### src/rtl/cp0_unit_if.sv
// cp0_unit_if: M-stage <-> CP0 signal bundle.
//   master : pipeline side (drives M-stage instruction info, reads CP0 results)
//   slave  : cp0_unit side
// Signals:
//   m_valid, pc_m, bd_m, exc_valid, exc_code_in, eret_m, we, addr, wdata, hwint
//     -> M-stage instruction, exception, mtc0/mfc0 and interrupt inputs
//   rdata, req, handler_pc, epc_out, exl_out
//     -> mfc0 data, flush request, handler entry, EPC for eret, SR.EXL
interface cp0_unit_if;
  logic        m_valid;
  logic [31:0] pc_m;
  logic        bd_m;
  logic        exc_valid;
  logic [4:0]  exc_code_in;
  logic        eret_m;
  logic        we;
  logic [4:0]  addr;
  logic [31:0] wdata;
  logic [5:0]  hwint;
  logic [31:0] rdata;
  logic        req;
  logic [31:0] handler_pc;
  logic [31:0] epc_out;
  logic        exl_out;

  modport master (
    output m_valid, pc_m, bd_m, exc_valid, exc_code_in, eret_m, we, addr, wdata, hwint,
    input  rdata, req, handler_pc, epc_out, exl_out
  );

  modport slave (
    input  m_valid, pc_m, bd_m, exc_valid, exc_code_in, eret_m, we, addr, wdata, hwint,
    output rdata, req, handler_pc, epc_out, exl_out
  );
endinterface

### src/rtl/cp0_unit.sv
// cp0_unit: coprocessor 0 resident in the M stage of the pipelined MIPS core.
// Decides exception/interrupt flushes, holds SR/Cause/EPC/PRId, serves mfc0
// data and provides EPC for eret.
// Ports:
//   clk    : clock
//   reset  : synchronous, active-high reset
//   cp0    : cp0_unit_if.slave bundle (M-stage inputs, rdata/req/handler_pc/
//            epc_out/exl_out outputs)
// Build option:
//   CP0_COUNT_EN : adds the free-running Count register (CP0 reg 9).
module cp0_unit #(
  parameter logic [31:0] HANDLER_PC = 32'h0000_4180,
  parameter logic [31:0] PRID_VAL   = 32'h2020_0712
) (
  input logic       clk,
  input logic       reset,
  cp0_unit_if.slave cp0
);

  logic [5:0]  im_q, im_d;
  logic        exl_q, exl_d;
  logic        ie_q, ie_d;
  logic        bd_q, bd_d;
  logic [5:0]  ip_q, ip_d;
  logic [4:0]  exc_code_q, exc_code_d;
  logic [31:0] epc_q, epc_d;
`ifdef CP0_COUNT_EN
  logic [31:0] count_q, count_d;
`endif

  logic        int_req;
  logic        exc_req;
  logic        req;
  logic [31:0] sr_val;
  logic [31:0] cause_val;

  assign sr_val    = {16'h0, im_q, 8'h0, exl_q, ie_q};
  assign cause_val = {bd_q, 15'h0, ip_q, 3'b000, exc_code_q, 2'b00};

  always_comb begin
    int_req = cp0.m_valid & ie_q & ~exl_q & (|(cp0.hwint & im_q));
    exc_req = cp0.m_valid & cp0.exc_valid & ~exl_q;
    req     = int_req | exc_req;
  end

  always_comb begin
    im_d       = im_q;
    exl_d      = exl_q;
    ie_d       = ie_q;
    bd_d       = bd_q;
    exc_code_d = exc_code_q;
    epc_d      = epc_q;
    // IP samples the lines every cycle regardless of EXL.
    ip_d       = cp0.hwint;
`ifdef CP0_COUNT_EN
    count_d    = count_q + 32'd1;
`endif
    if (req) begin
      // A flushing instruction's mtc0/eret never take effect.
      exl_d      = 1'b1;
      exc_code_d = int_req ? 5'd0 : cp0.exc_code_in;
      bd_d       = cp0.bd_m;
      epc_d      = cp0.bd_m ? (cp0.pc_m - 32'd4) : cp0.pc_m;
    end else if (cp0.eret_m && cp0.m_valid) begin
      exl_d = 1'b0;
    end else if (cp0.we && cp0.m_valid) begin
      case (cp0.addr)
        5'd12: begin
          im_d  = cp0.wdata[15:10];
          exl_d = cp0.wdata[1];
          ie_d  = cp0.wdata[0];
        end
        5'd14: epc_d = cp0.wdata;
`ifdef CP0_COUNT_EN
        5'd9:  count_d = cp0.wdata;
`endif
        default: ;
      endcase
    end
  end

  always_ff @(posedge clk) begin
    if (reset) begin
      im_q       <= '0;
      exl_q      <= 1'b0;
      ie_q       <= 1'b0;
      bd_q       <= 1'b0;
      ip_q       <= '0;
      exc_code_q <= '0;
      epc_q      <= '0;
`ifdef CP0_COUNT_EN
      count_q    <= '0;
`endif
    end else begin
      im_q       <= im_d;
      exl_q      <= exl_d;
      ie_q       <= ie_d;
      bd_q       <= bd_d;
      ip_q       <= ip_d;
      exc_code_q <= exc_code_d;
      epc_q      <= epc_d;
`ifdef CP0_COUNT_EN
      count_q    <= count_d;
`endif
    end
  end

  always_comb begin
    case (cp0.addr)
      5'd12:   cp0.rdata = sr_val;
      5'd13:   cp0.rdata = cause_val;
      5'd14:   cp0.rdata = epc_q;
      5'd15:   cp0.rdata = PRID_VAL;
`ifdef CP0_COUNT_EN
      5'd9:    cp0.rdata = count_q;
`endif
      default: cp0.rdata = 32'h0;
    endcase
  end

  assign cp0.req        = req;
  assign cp0.handler_pc = HANDLER_PC;
  assign cp0.epc_out    = epc_q;
  assign cp0.exl_out    = exl_q;

endmodule

### src/flat_wrapper.sv
// flat-port wrapper written by rule: the top's interface ports become plain ports
module cp0_unit_flat 
#(
  parameter logic [31:0] HANDLER_PC = 32'h0000_4180,
  parameter logic [31:0] PRID_VAL   = 32'h2020_0712
)
  (clk, reset, cp0_m_valid, cp0_pc_m, cp0_bd_m, cp0_exc_valid, cp0_exc_code_in, cp0_eret_m, cp0_we, cp0_addr, cp0_wdata, cp0_hwint, cp0_rdata, cp0_req, cp0_handler_pc, cp0_epc_out, cp0_exl_out);
  cp0_unit_if cp0_i ();
  input logic clk;
  input logic reset;
  input wire logic [$bits(cp0_i.m_valid)-1:0] cp0_m_valid;
  input wire logic [$bits(cp0_i.pc_m)-1:0] cp0_pc_m;
  input wire logic [$bits(cp0_i.bd_m)-1:0] cp0_bd_m;
  input wire logic [$bits(cp0_i.exc_valid)-1:0] cp0_exc_valid;
  input wire logic [$bits(cp0_i.exc_code_in)-1:0] cp0_exc_code_in;
  input wire logic [$bits(cp0_i.eret_m)-1:0] cp0_eret_m;
  input wire logic [$bits(cp0_i.we)-1:0] cp0_we;
  input wire logic [$bits(cp0_i.addr)-1:0] cp0_addr;
  input wire logic [$bits(cp0_i.wdata)-1:0] cp0_wdata;
  input wire logic [$bits(cp0_i.hwint)-1:0] cp0_hwint;
  output wire logic [$bits(cp0_i.rdata)-1:0] cp0_rdata;
  output wire logic [$bits(cp0_i.req)-1:0] cp0_req;
  output wire logic [$bits(cp0_i.handler_pc)-1:0] cp0_handler_pc;
  output wire logic [$bits(cp0_i.epc_out)-1:0] cp0_epc_out;
  output wire logic [$bits(cp0_i.exl_out)-1:0] cp0_exl_out;
  assign cp0_i.m_valid = cp0_m_valid;
  assign cp0_i.pc_m = cp0_pc_m;
  assign cp0_i.bd_m = cp0_bd_m;
  assign cp0_i.exc_valid = cp0_exc_valid;
  assign cp0_i.exc_code_in = cp0_exc_code_in;
  assign cp0_i.eret_m = cp0_eret_m;
  assign cp0_i.we = cp0_we;
  assign cp0_i.addr = cp0_addr;
  assign cp0_i.wdata = cp0_wdata;
  assign cp0_i.hwint = cp0_hwint;
  assign cp0_rdata = cp0_i.rdata;
  assign cp0_req = cp0_i.req;
  assign cp0_handler_pc = cp0_i.handler_pc;
  assign cp0_epc_out = cp0_i.epc_out;
  assign cp0_exl_out = cp0_i.exl_out;
  cp0_unit #(.HANDLER_PC(HANDLER_PC), .PRID_VAL(PRID_VAL)) u_core (.clk(clk), .reset(reset), .cp0(cp0_i));
endmodule
### config.mk
export PLATFORM = asap7
export DESIGN_NAME = cp0_unit_flat
export DESIGN_NICKNAME = d
export VERILOG_FILES = /design/src/rtl/cp0_unit_if.sv /design/src/rtl/cp0_unit.sv /design/src/flat_wrapper.sv
export SDC_FILE = /design/constraint.sdc
export NUM_CORES = 1
export LEC_CHECK = 0
export BUFFER_PORTS_ARGS = -buffer_cell BUFx4_ASAP7_75t_R
export CORE_UTILIZATION = 47
export CORNER = WC
export CTS_BUF_LIST = BUFx4_ASAP7_75t_R BUFx8_ASAP7_75t_R
export CTS_CLUSTER_SIZE = 40
export DETAILED_ROUTE_END_ITERATION = 6
export PLACE_DENSITY_LB_ADDON = 0.3
export SETUP_SLACK_MARGIN = 15.0
export SLEW_MARGIN = 20
export SYNTH_ARGS = -nofsm -noshare
export SYNTH_HDL_FRONTEND = slang
export SYNTH_SLANG_ARGS = --single-unit
### constraint.sdc
# times in ps, capacitances in fF
create_clock -name clk -period 400 [get_ports clk]
set_clock_uncertainty 20 [all_clocks]
set_input_delay 80 -clock clk [delete_from_list [all_inputs] [get_ports clk]]
set_output_delay 80 -clock clk [all_outputs]
set_load 5 [all_outputs]
== Word-level counts from Yosys, hierarchy flattened ==
Cells that the tools add are included.
Word-level totals
  flip-flop bits (word level): 52
  latch bits: 0
  bits in writable memories: 0
  ROM bits: 0
  input port bits: 87
  memories kept: 0
Cells by class
  add/sub/neg operators: 1
  multiply operators: 0
  div/mod/pow operators: 0
  magnitude comparators: 0
  equal/unequal tests: 5
  shift-type cells: 0
  mux-type cells: 11
  bitwise gates (word level): 10
  reductions and logical operators: 10
Operators with widths (number)
  $mux W32: 5
  $pmux W32 S4: 1
  $sub A32 B3 Y32 const B: 1
  $eq A5 B4 Y1 const B: 4
  $and A6 B6 Y6: 1
  $reduce_bool A3 Y1: 2
  $reduce_or A6 Y1: 1
  $and A1 B1 Y1: 5
  $mux W5: 1
  $mux W1: 4
  $reduce_and A4 Y1: 1
  $reduce_bool A2 Y1: 2
  $not A1 Y1: 3
  $reduce_and A3 Y1: 1
  $logic_and A1 B1 Y1: 2
  $ne A2 B2 Y1 const B: 1
  $reduce_and A2 Y1: 1
  $or A1 B1 Y1: 1

== Logic depth before layout (Yosys ltp) ==
Gate-level depths: netlist of run 1.
  depth after elaboration: 6
  gate-level depth with buffers: 7

== Worst setup path after synthesis of run 1 ==
No wires, ideal clock.
  kind: input to output
  start point: input cp0_addr[0]
  end point: output cp0_rdata[19]
  data arrival time: 352.8 ps
  required time: 300.0 ps
  path slack: -52.8 ps
  cell stages on the path: 5
  path buffers: 2
  path through: INVx1 AND5x1 BUFx2 BUFx2 AND2x2
Between the ends
  word-level cells in the longest chain between the ends: 2
  elaborated cells between the ends (all ways): 5
  classes of those cells: eq/ne: 4; mux: 1
Ends and longest elaborated chain
  from (decl): RTL line flat_wrapper.sv:18  | input wire logic [$bits(cp0_i.addr)-1:0] cp0_addr;
  $eq A5 B4 Y1: RTL line cp0_unit.sv:109  | case (cp0.addr)
  $pmux W32 S4 *: RTL line cp0_unit.sv:109
  to (decl): RTL line flat_wrapper.sv:21  | output wire logic [$bits(cp0_i.rdata)-1:0] cp0_rdata;
Every way passes the cells marked *; elsewhere a longest branch is shown, timed or not.

== Worst setup path in the final report of run 1 ==
  start point: register u_core.exl_q (netlist: u_core.cp0.exl_out)
  end point: output cp0_req
Between the ends
  word-level cells in the longest chain between the ends: 4
  elaborated cells between the ends (all ways): 5
  classes of those cells: bitwise: 5
Ends and longest elaborated chain
  from (decl): RTL line cp0_unit.sv:21  | logic exl_q, exl_d;
  from (signal assigned): RTL line cp0_unit.sv:96  | exl_q <= exl_d;
  $not A1 Y1 *: RTL line cp0_unit.sv:41, cp0_unit.sv:42
  $and A1 B1 Y1 (2 in a row): RTL line cp0_unit.sv:41  | int_req = cp0.m_valid & ie_q & ~exl_q & (|(cp0.hwint & im_q));
  $or A1 B1 Y1 *: RTL line cp0_unit.sv:43  | req = int_req | exc_req;
  to (decl): RTL line flat_wrapper.sv:22  | output wire logic [$bits(cp0_i.req)-1:0] cp0_req;
Marked as above.

==> summary.txt, run 1 <==
Die
  • DIE AREA: 172.0 um2
  • Starting Density: 0.4856
  • Die Ht: 13.11 um
  • Rows: 40
  • Die Wd: 13.11 um
  • CORE AREA: 119.6 um2
  • I/O pins: 185

Clock network
  • Num CTS Buffers: 5
  • CTS Root Cell: BUFx4
  • TritonCTS clock tree: done
  • Skew-Pair Late Insertion Delay: 85 ps
  • Clock sinks: 52
  • H-tree levels: 2
  • Buffer depth of the longest clock path: 2
  • CTS clk-pin slew, worst paths: 41 ps
  • CTS Hold Buffers Added: 0

GRT
  • M4 Usage GRT: 0.03412
  • First-pass GRT wire length: 2639 um
  • Vias in the first global route: 5,350
  • Grt M2 use: 0.2522
  • Largest net degree at the start of global routing: 29
  • GR peak layer: M2
  • Gr ovfl total: 0
  • M3 Usage GRT: 0.2362
  • GRT Util Overall: 0.1154

Synthesis
  • Largest family of logic cells by synthesized area: compound AO/OA/AOI/OAI gates
  • Synth unique cells: 35
  • Cell count after synthesis: 496
  • Mean post-synth cell area: 0.1171 um2
  • Ys Warns: 1
  • Main synth FF type: DFFHQNx1
  • Yosys reg bits: 52
  • Area share of and/or/nand/nor cells after synthesis: 0.1939
  • Synth async-reset ratio: 0
  • Register area share after synthesis: 0.2612
  • Post-Syn Area: 58.06 um2
  • Adder-cell share of the synthesized area: 0
  • Post-synthesis xor/xnor area fraction: 0.07258
  • Compound-Gate Fraction of Synth Area: 0.3189

Final layout
  • Finished Cell Area: 88.43 um2
  • Most frequent cells in the layout: BUFx4 (114), BUFx2 (69), INVx1 (68)
  • Most common cell after layout, fill and taps aside: BUFx4
  • # nets final: 808
  • Filler instances: 561
  • Antenna cell count: 0
  • Register area: 15.16 um2
  • Non-Filler Instances: 802
  • Footprint of the multi-input gates: 36.17 um2
  • Share of cells above drive strength 1: 0.5637
  • Layout area overhead: 52.31%

STA
  • Post-route setup slack: -30.92 ps
  • Final period utilization: 1.077
  • RSZ-0062 raised after global routing: yes
  • Max Slew Vio Count: 0
  • Final setup fails: 42
  • Final Hold Vio Count: 0
  • Final min period: 430.9 ps
  • Slew @ Worst Pin: 191.6 ps
  • Fmax: 2321 MHz
  • Slew margin rel.: 0.4011

Power
  • Pleak: 1445 nW
  • Peak supply drop: 2.827 mV
  • Pwr Density: 3557 nW/um2

Outcome
  • Failing checks: negative setup slack
  • Status: finished, violations left

Critical path
  • Critical path required time: 300 ps
  • Crit-path max FO: 2
  • Crit. End Element: primary output
  • Worst r2r src: u_core.cp0.exl_out
  • R2R Path End: u_core.cp0.epc_out[7]
  • R2R Setup Slk: -30 ps
  • Arr. time, crit path: 331 ps
  • R2r worst-path depth: 10
  • CP Launch Type: flip-flop
  • WS Path Type: flip-flop to primary output

Worst hold path
  • Hold Path Stages: 2
  • Hold Path Origin: cp0_hwint[3]
  • Worst Hold Path EP: u_core.ip_q[3]
  • Hold Crit Class: input pin to flip-flop

Detailed routing
  • First-pass detailed-route iteration total: 3
  • Final ANT Viol Nets: 0
  • Routed len/inst: 2.108 um
  • Routed wire length: 1691 um
  • Post-route DRC: 0
  • 1st-iter DRT viols: 123
  • Vias per cell: 6.870
  • Vias: 5,510

Placed design
  • Placed cell area: 79.34 um2
  • Port Buf Inserts: 152
  • HPWL after DPL: 1341 um
  • Placed insts: 760
  • Final Wtd Congestion: 0.5800

Job
  • MaxCap Viol Count: 0
[kinds of logic (layout without fill, tap and decap cells)]
group | Yosys count | after routing
other cells | 2 | 32
buf+inv | 149 | 344
simple gates | 119 | 120
xor+xnor | 26 | 26
compound gates | 148 | 148
flops | 52 | 52
[final cells by class]
type | instances | share of cell area
multi-input cells | 294 | 0.4091
repair buffers | 261 | 0.3278
flip-flops and latches | 52 | 0.1715
inverters | 75 | 0.03941
well taps | 80 | 0.02638
tie cells | 32 | 0.01583
clock buffers | 8 | 0.01006
[repair_timing]
item,CTS,global route
endpoints found under the setup margin,53,75
pin swaps,22,11
setup buffers,22,8
cloned,5,0
resized for setup,134,34
[stage by stage]
stage	setup TNS (ps)	worst slack (ps)	utilization	power [mW]	hold slack [ps]
floorplan	-416.4	-30.74	-	0.2003	69.63
global placement	-3509	-95.29	0.6637	0.2373	98.53
detailed placement	-3688	-101.3	0.6637	0.2386	96.03
CTS	-205.9	-31.01	0.7220	0.3094	14.87
global route	-1241	-42.70	0.7396	0.3224	11.55
finish	-772.6	-30.92	0.7396	0.3145	15.41
[metal layers]
metal	vias up	wire [um]
M1	2097	-
M2	2850	592
M3	448	827
M4	113	187
M5	2	84
M6	0	0
M7	-	0
[Yosys cell counts (2+ instances only)]
master    count  area, um2
OA22x2        4     0.5832
OR3x1        17      1.487
OR4x1        21      2.143
AOI221x1      6      1.225
INVx1        75      3.281
OR5x2         3     0.3937
AOI211x1     22      3.849
NAND2x1      18      1.575
OR5x1         7     0.8165
OAI22x1      12      1.750
NOR2x1        7     0.6124
AOI21x1       2     0.2333
BUFx6f        2     0.2916
AND2x2       27      2.362
OAI21x1       5     0.5832
XNOR2x2       6     0.9623
XNOR2x1       3     0.5249
AOI22x1       2     0.2916
AO21x1       39      3.412
BUFx2        72      5.249
XOR2x2       17      2.726
OR2x2         7     0.6124
DFFHQNx1     52      15.16
AO22x1        5     0.6561
OA211x2      38      4.432
OA21x2       11      1.123
AND3x1        8     0.6998
[registers in the layout (all words and copies together), names as in the netlist]
signal              cells
u_core.cp0.epc_out     32
u_core.cp0.exl_out      1
u_core.im_q             6
u_core.ie_q             1
u_core.ip_q             6
u_core.bd_q             1
u_core.exc_code_q       5
[power by group]
group | total, mW | internal [mW] | switching, mW
combinational | 0.114 | 0.0588 | 0.0539
clock | 0.0681 | 0.0312 | 0.0369
sequential | 0.132 | 0.128 | 0.00438
[worst max-delay path: stages, from the launching register on]
cell and delay [ps]:
DFFHQNx1 92, NAND2x1 30, AO21x1 32, AO31x2 45, INVx3 16, BUFx6f 30
[worst max path at each step]
stage | start | end | slack (ps) | cells past startpoint
6_report | u_core.cp0.exl_out | cp0_req | -31 | 5
5_1_grt | u_core.cp0.exl_out | cp0_req | -43 | 5
4_1_cts | u_core.cp0.exl_out | cp0_req | -31 | 5
3_5_place_dp | cp0_pc_m[4] | u_core.cp0.epc_out[10] | -101 | 8
3_3_place_gp | cp0_pc_m[4] | u_core.cp0.epc_out[10] | -95 | 8
2_1_floorplan | cp0_pc_m[4] | u_core.cp0.epc_out[23] | -31 | 6
Note: power is estimated with default switching activity, not from simulation.
==> inputs of run 2 (changes only) <==
--- a/config.mk
+++ b/config.mk
@@ -5,13 +5,14 @@
 export SDC_FILE = /design/constraint.sdc
 export NUM_CORES = 1
 export LEC_CHECK = 0
+export ABC_AREA = 1
 export BUFFER_PORTS_ARGS = -buffer_cell BUFx4_ASAP7_75t_R
-export CORE_UTILIZATION = 47
+export CORE_UTILIZATION = 48
 export CORNER = WC
 export CTS_BUF_LIST = BUFx4_ASAP7_75t_R BUFx8_ASAP7_75t_R
 export CTS_CLUSTER_SIZE = 40
 export DETAILED_ROUTE_END_ITERATION = 6
-export PLACE_DENSITY_LB_ADDON = 0.3
+export PLACE_DENSITY = 0.81
 export SETUP_SLACK_MARGIN = 15.0
 export SLEW_MARGIN = 20
 export SYNTH_ARGS = -nofsm -noshare
==> run 2 against run 1 <==
  * The run still ends with negative setup slack unresolved
  * Register-to-register slack is essentially flat
  * Clock power shrank 1%
  * Hold slack worse by 0.70 ps
  * Flip-flop and latch count stayed put
  * Wire length is 4.4% higher
  * Global-route usage rose by 0.19 points
  * Synthesized cell count grew 20%
  * Setup slack worse by 9.8 ps
  * Maximum frequency shrank 2.2%
  * Cell count rose by 13%
  * Clock-buffer cell count decreased by 1
  * Largest cell class unchanged
==> summary.txt, run 2 <==
Placed design
  • Port Buf Inserts: 152 (unchanged)
  • Final Wtd Congestion: 0.5652 (was 0.5800)
  • Placed cell area: 87.06 um2 (was 79.34 um2)
  • HPWL after DPL: 1477 um (was 1341 um)

Detailed routing
  • Routed wire length: 1765 um (was 1691 um)
  • Post-route DRC: 0 (unchanged)
  • Final ANT Viol Nets: 0 (unchanged)
  • Vias per cell: 6.439 (was 6.870)
  • Routed len/inst: 1.942 um (was 2.108 um)
  • 1st-iter DRT viols: 61 (was 123)
  • First-pass detailed-route iteration total: 4 (was 3)
  • Vias: 5,853 (was 5,510)

Synthesis
  • Post-synth top area share: 0.2344 (was 0.2612)
  • Synth async-reset ratio: 0 (unchanged)
  • Synth unique cells: 33 (was 35)
  • Cell taking the most area after synthesis: DFFHQNx1 (unchanged)
  • Most numerous cell in the Yosys netlist: INVx1 (unchanged)
  • Cell count after synthesis: 595 (was 496)
  • Mean post-synth cell area: 0.1087 um2 (was 0.1171 um2)
  • Yosys reg bits: 52 (unchanged)
  • Area contributors post-synth: DFFHQNx1 (23%), OAI21x1 (9.7%), NOR2x1 (8.5%) (was DFFHQNx1 (26%), BUFx2 (9.0%), OA211x2 (7.6%))
  • Top post-synthesis cells by count: INVx1 (89), NOR2x1 (63), NAND2x1 (54), OAI21x1 (54), BUFx2 (53) (was INVx1 (75), BUFx2 (72), DFFHQNx1 (52))
  • Post-Syn Area: 64.69 um2 (was 58.06 um2)
  • Register area share after synthesis: 0.2344 (was 0.2612)
  • Ys Warns: 1 (unchanged)
  • Main synth FF type: DFFHQNx1 (unchanged)

Clock network
  • CTS Root Cell: BUFx4 (unchanged)
  • Clock sinks: 52 (unchanged)
  • Buffer depth of the longest clock path: 2 (unchanged)
  • H-tree levels: 2 (unchanged)
  • CTS clk-pin slew, worst paths: 44 ps (was 41 ps)
  • Skew-Pair Late Insertion Delay: 85 ps (about the same)
  • CTS Hold Buffers Added: 0 (unchanged)
  • Num CTS Buffers: 5 (unchanged)
  • TritonCTS clock tree: done (unchanged)

Die
  • Rows: 42 (was 40)
  • I/O pins: 185 (unchanged)
  • CORE AREA: 131.0 um2 (was 119.6 um2)
  • DIE AREA: 185.2 um2 (was 172.0 um2)
  • Starting Density: 0.4937 (was 0.4856)
  • Die Ht: 13.61 um (was 13.11 um)
  • Die Wd: 13.61 um (was 13.11 um)

Final layout
  • Largest register FFs: 32 (unchanged)
  • Share of cells above drive strength 1: 0.4667 (was 0.5637)
  • Core Util, Final: 0.7072 (was 0.7396)
  • # nets final: 911 (was 808)
  • Antenna cell count: 0 (unchanged)
  • Finished Cell Area: 92.67 um2 (was 88.43 um2)
  • Layout area overhead: 43.25% (was 52.31%)
  • Most common cell after layout, fill and taps aside: BUFx4 (unchanged)
  • Most frequent cells in the layout: BUFx4 (120), INVx1 (77), BUFx2 (68) (was BUFx4 (114), BUFx2 (69), INVx1 (68))

GRT
  • First-pass GRT wire length: 2746 um (was 2639 um)
  • Vias in the first global route: 5,780 (was 5,350)
  • Largest net degree at the start of global routing: 26 (was 29)
  • Gr ovfl total: 0 (unchanged)
  • GRT Util Overall: 0.1173 (was 0.1154)

Critical path
  • R2r worst-path depth: 11 (was 10)
  • CP Launch Type: flip-flop (unchanged)
  • Critical path required time: 300 ps (about the same)
  • Crit. End Element: primary output (unchanged)
  • WS Path Type: flip-flop to primary output (unchanged)
  • Crit-path max FO: 2 (unchanged)
  • R2R Setup Slk: -30 ps (about the same)
  • Worst r2r src: u_core.im_q[4] (was u_core.cp0.exl_out)
  • R2R Path End: u_core.cp0.epc_out[30] (was u_core.cp0.epc_out[7])
  • Arr. time, crit path: 341 ps (was 331 ps)

Job
  • MaxCap Viol Count: 0 (unchanged)

Worst hold path
  • Hold Path Origin: cp0_hwint[5] (was cp0_hwint[3])
  • Worst Hold Path EP: u_core.ip_q[5] (was u_core.ip_q[3])
  • Hold Crit Class: input pin to flip-flop (unchanged)
  • Hold Path Stages: 2 (unchanged)

STA
  • Fin Hold WS: 14.71 ps (was 15.41 ps)
  • Final min period: 440.7 ps (was 430.9 ps)
  • TNS Setup: -783.6 ps (was -772.6 ps)
  • Slew @ Worst Pin: 140.8 ps (was 191.6 ps)
  • Max Slew Vio Count: 0 (unchanged)
  • Final setup fails: 44 (was 42)
  • Fmax: 2269 MHz (was 2321 MHz)
  • Slew margin rel.: 0.5600 (was 0.4011)
  • Final Hold Vio Count: 0 (unchanged)
  • RSZ-0062 raised after global routing: yes (unchanged)
  • Final period utilization: 1.102 (was 1.077)
  • Post-route setup slack: -40.69 ps (was -30.92 ps)

Power
  • Pleak: 1447 nW (was 1445 nW)
  • Total Power: 0.3245 mW (was 0.3145 mW)
  • Peak supply drop: 1.810 mV (was 2.827 mV)
  • Pwr Density: 3502 nW/um2 (was 3557 nW/um2)

Outcome
  • Failing checks: negative setup slack (unchanged)
  • Status: finished, violations left (unchanged)
## run 2: cell types whose count changed after synthesis, moves of 20 or more
| cell | before | now |
|---|---|---|
| AOI211x1 | 22 | 2 |
| OA211x2 | 38 | 0 |
| OA21x2 | 11 | 37 |
| NOR2x1 | 7 | 63 |
| NAND2x1 | 18 | 54 |
| OR4x1 | 21 | 0 |
| OAI21x1 | 5 | 54 |
| AND3x1 | 8 | 44 |
## run 2: routing by layer
layer	vias to the layer above	GRT usage	part of all wire	wire length, um
M1	2297	-	-	-
M2	3019	0.2421	0.33	576
M3	412	0.2509	0.49	863
M4	125	0.02580	0.11	188
M5	0	0.05050	0.078	137
M6	0	0	0	0
M7	-	0	0	0
## run 2: repair_timing
item                                    CTS  global route
endpoints found under the hold margin     0             0
gates cloned                              3             0
pin swaps                                11            12
setup buffers                            12             6
resized for setup                       110            20
endpoints found under the setup margin   73            74
## run 2: report_power, final
part,switching [mW],internal (mW),total (mW)
Combinational,0.0686,0.0553,0.125
Sequential,0.00319,0.129,0.132
Clock,0.0385,0.0288,0.0674
Total,0.110,0.213,0.325
## run 2: how the worst max path moves through the flow
| stage | from | end | slack [ps] | cells past startpoint |
|---|---|---|---|---|
| floorplan | cp0_addr[0] | u_core.cp0.epc_out[5] | -7 | 10 |
| global placement | cp0_addr[3] | cp0_rdata[26] | -39 | 6 |
| detailed placement | cp0_addr[3] | cp0_rdata[23] | -47 | 6 |
| CTS | u_core.im_q[3] | cp0_req | -46 | 6 |
| global route | u_core.im_q[3] | cp0_req | -55 | 6 |
| finish | u_core.im_q[4] | cp0_req | -41 | 6 |
## run 2: layout make-up
type                            instances  area, um2
Tap cell                               84      2.449
Fill cell                             654      38.37
Tie cell                               32      1.400
Multi-Input combinational cell        383      41.67
Sequential cell                        52      15.16
Clock inverter                          1    0.08748
Timing Repair Buffer                  257      26.65
Clock buffer                            7     0.7873
Inverter                               93      4.461
## run 2: metrics by stage
step | instances | setup slack (ps)
after CTS | 906 | -46.07
after global placement | 883 | -39.04
final | 909 | -40.69
after global routing | 909 | -55.15
after floorplan | 625 | -6.809
after detailed placement | 883 | -47.32
## run 2: cell families (layout without fill, tap and decap cells)
family | count (synthesis) | after routing | share of synthesized area
XOR/XNOR | 12 | 12 | 0.02975
buffers and inverters | 158 | 358 | 0.1492
AO/OA/AOI/OAI | 153 | 153 | 0.2621
other | 2 | 32 | 0.001352
flip-flops | 52 | 52 | 0.2344
AND/OR/NAND/NOR | 218 | 218 | 0.3232
## run 2: worst max-delay path, cell delays in order (launching register included)
cell and delay [ps]:
DFFHQNx1 94, INVx2 23, AOI22x1 22, NAND3x1 35, AOI21x1 32, INVx3 19
BUFx6f 30
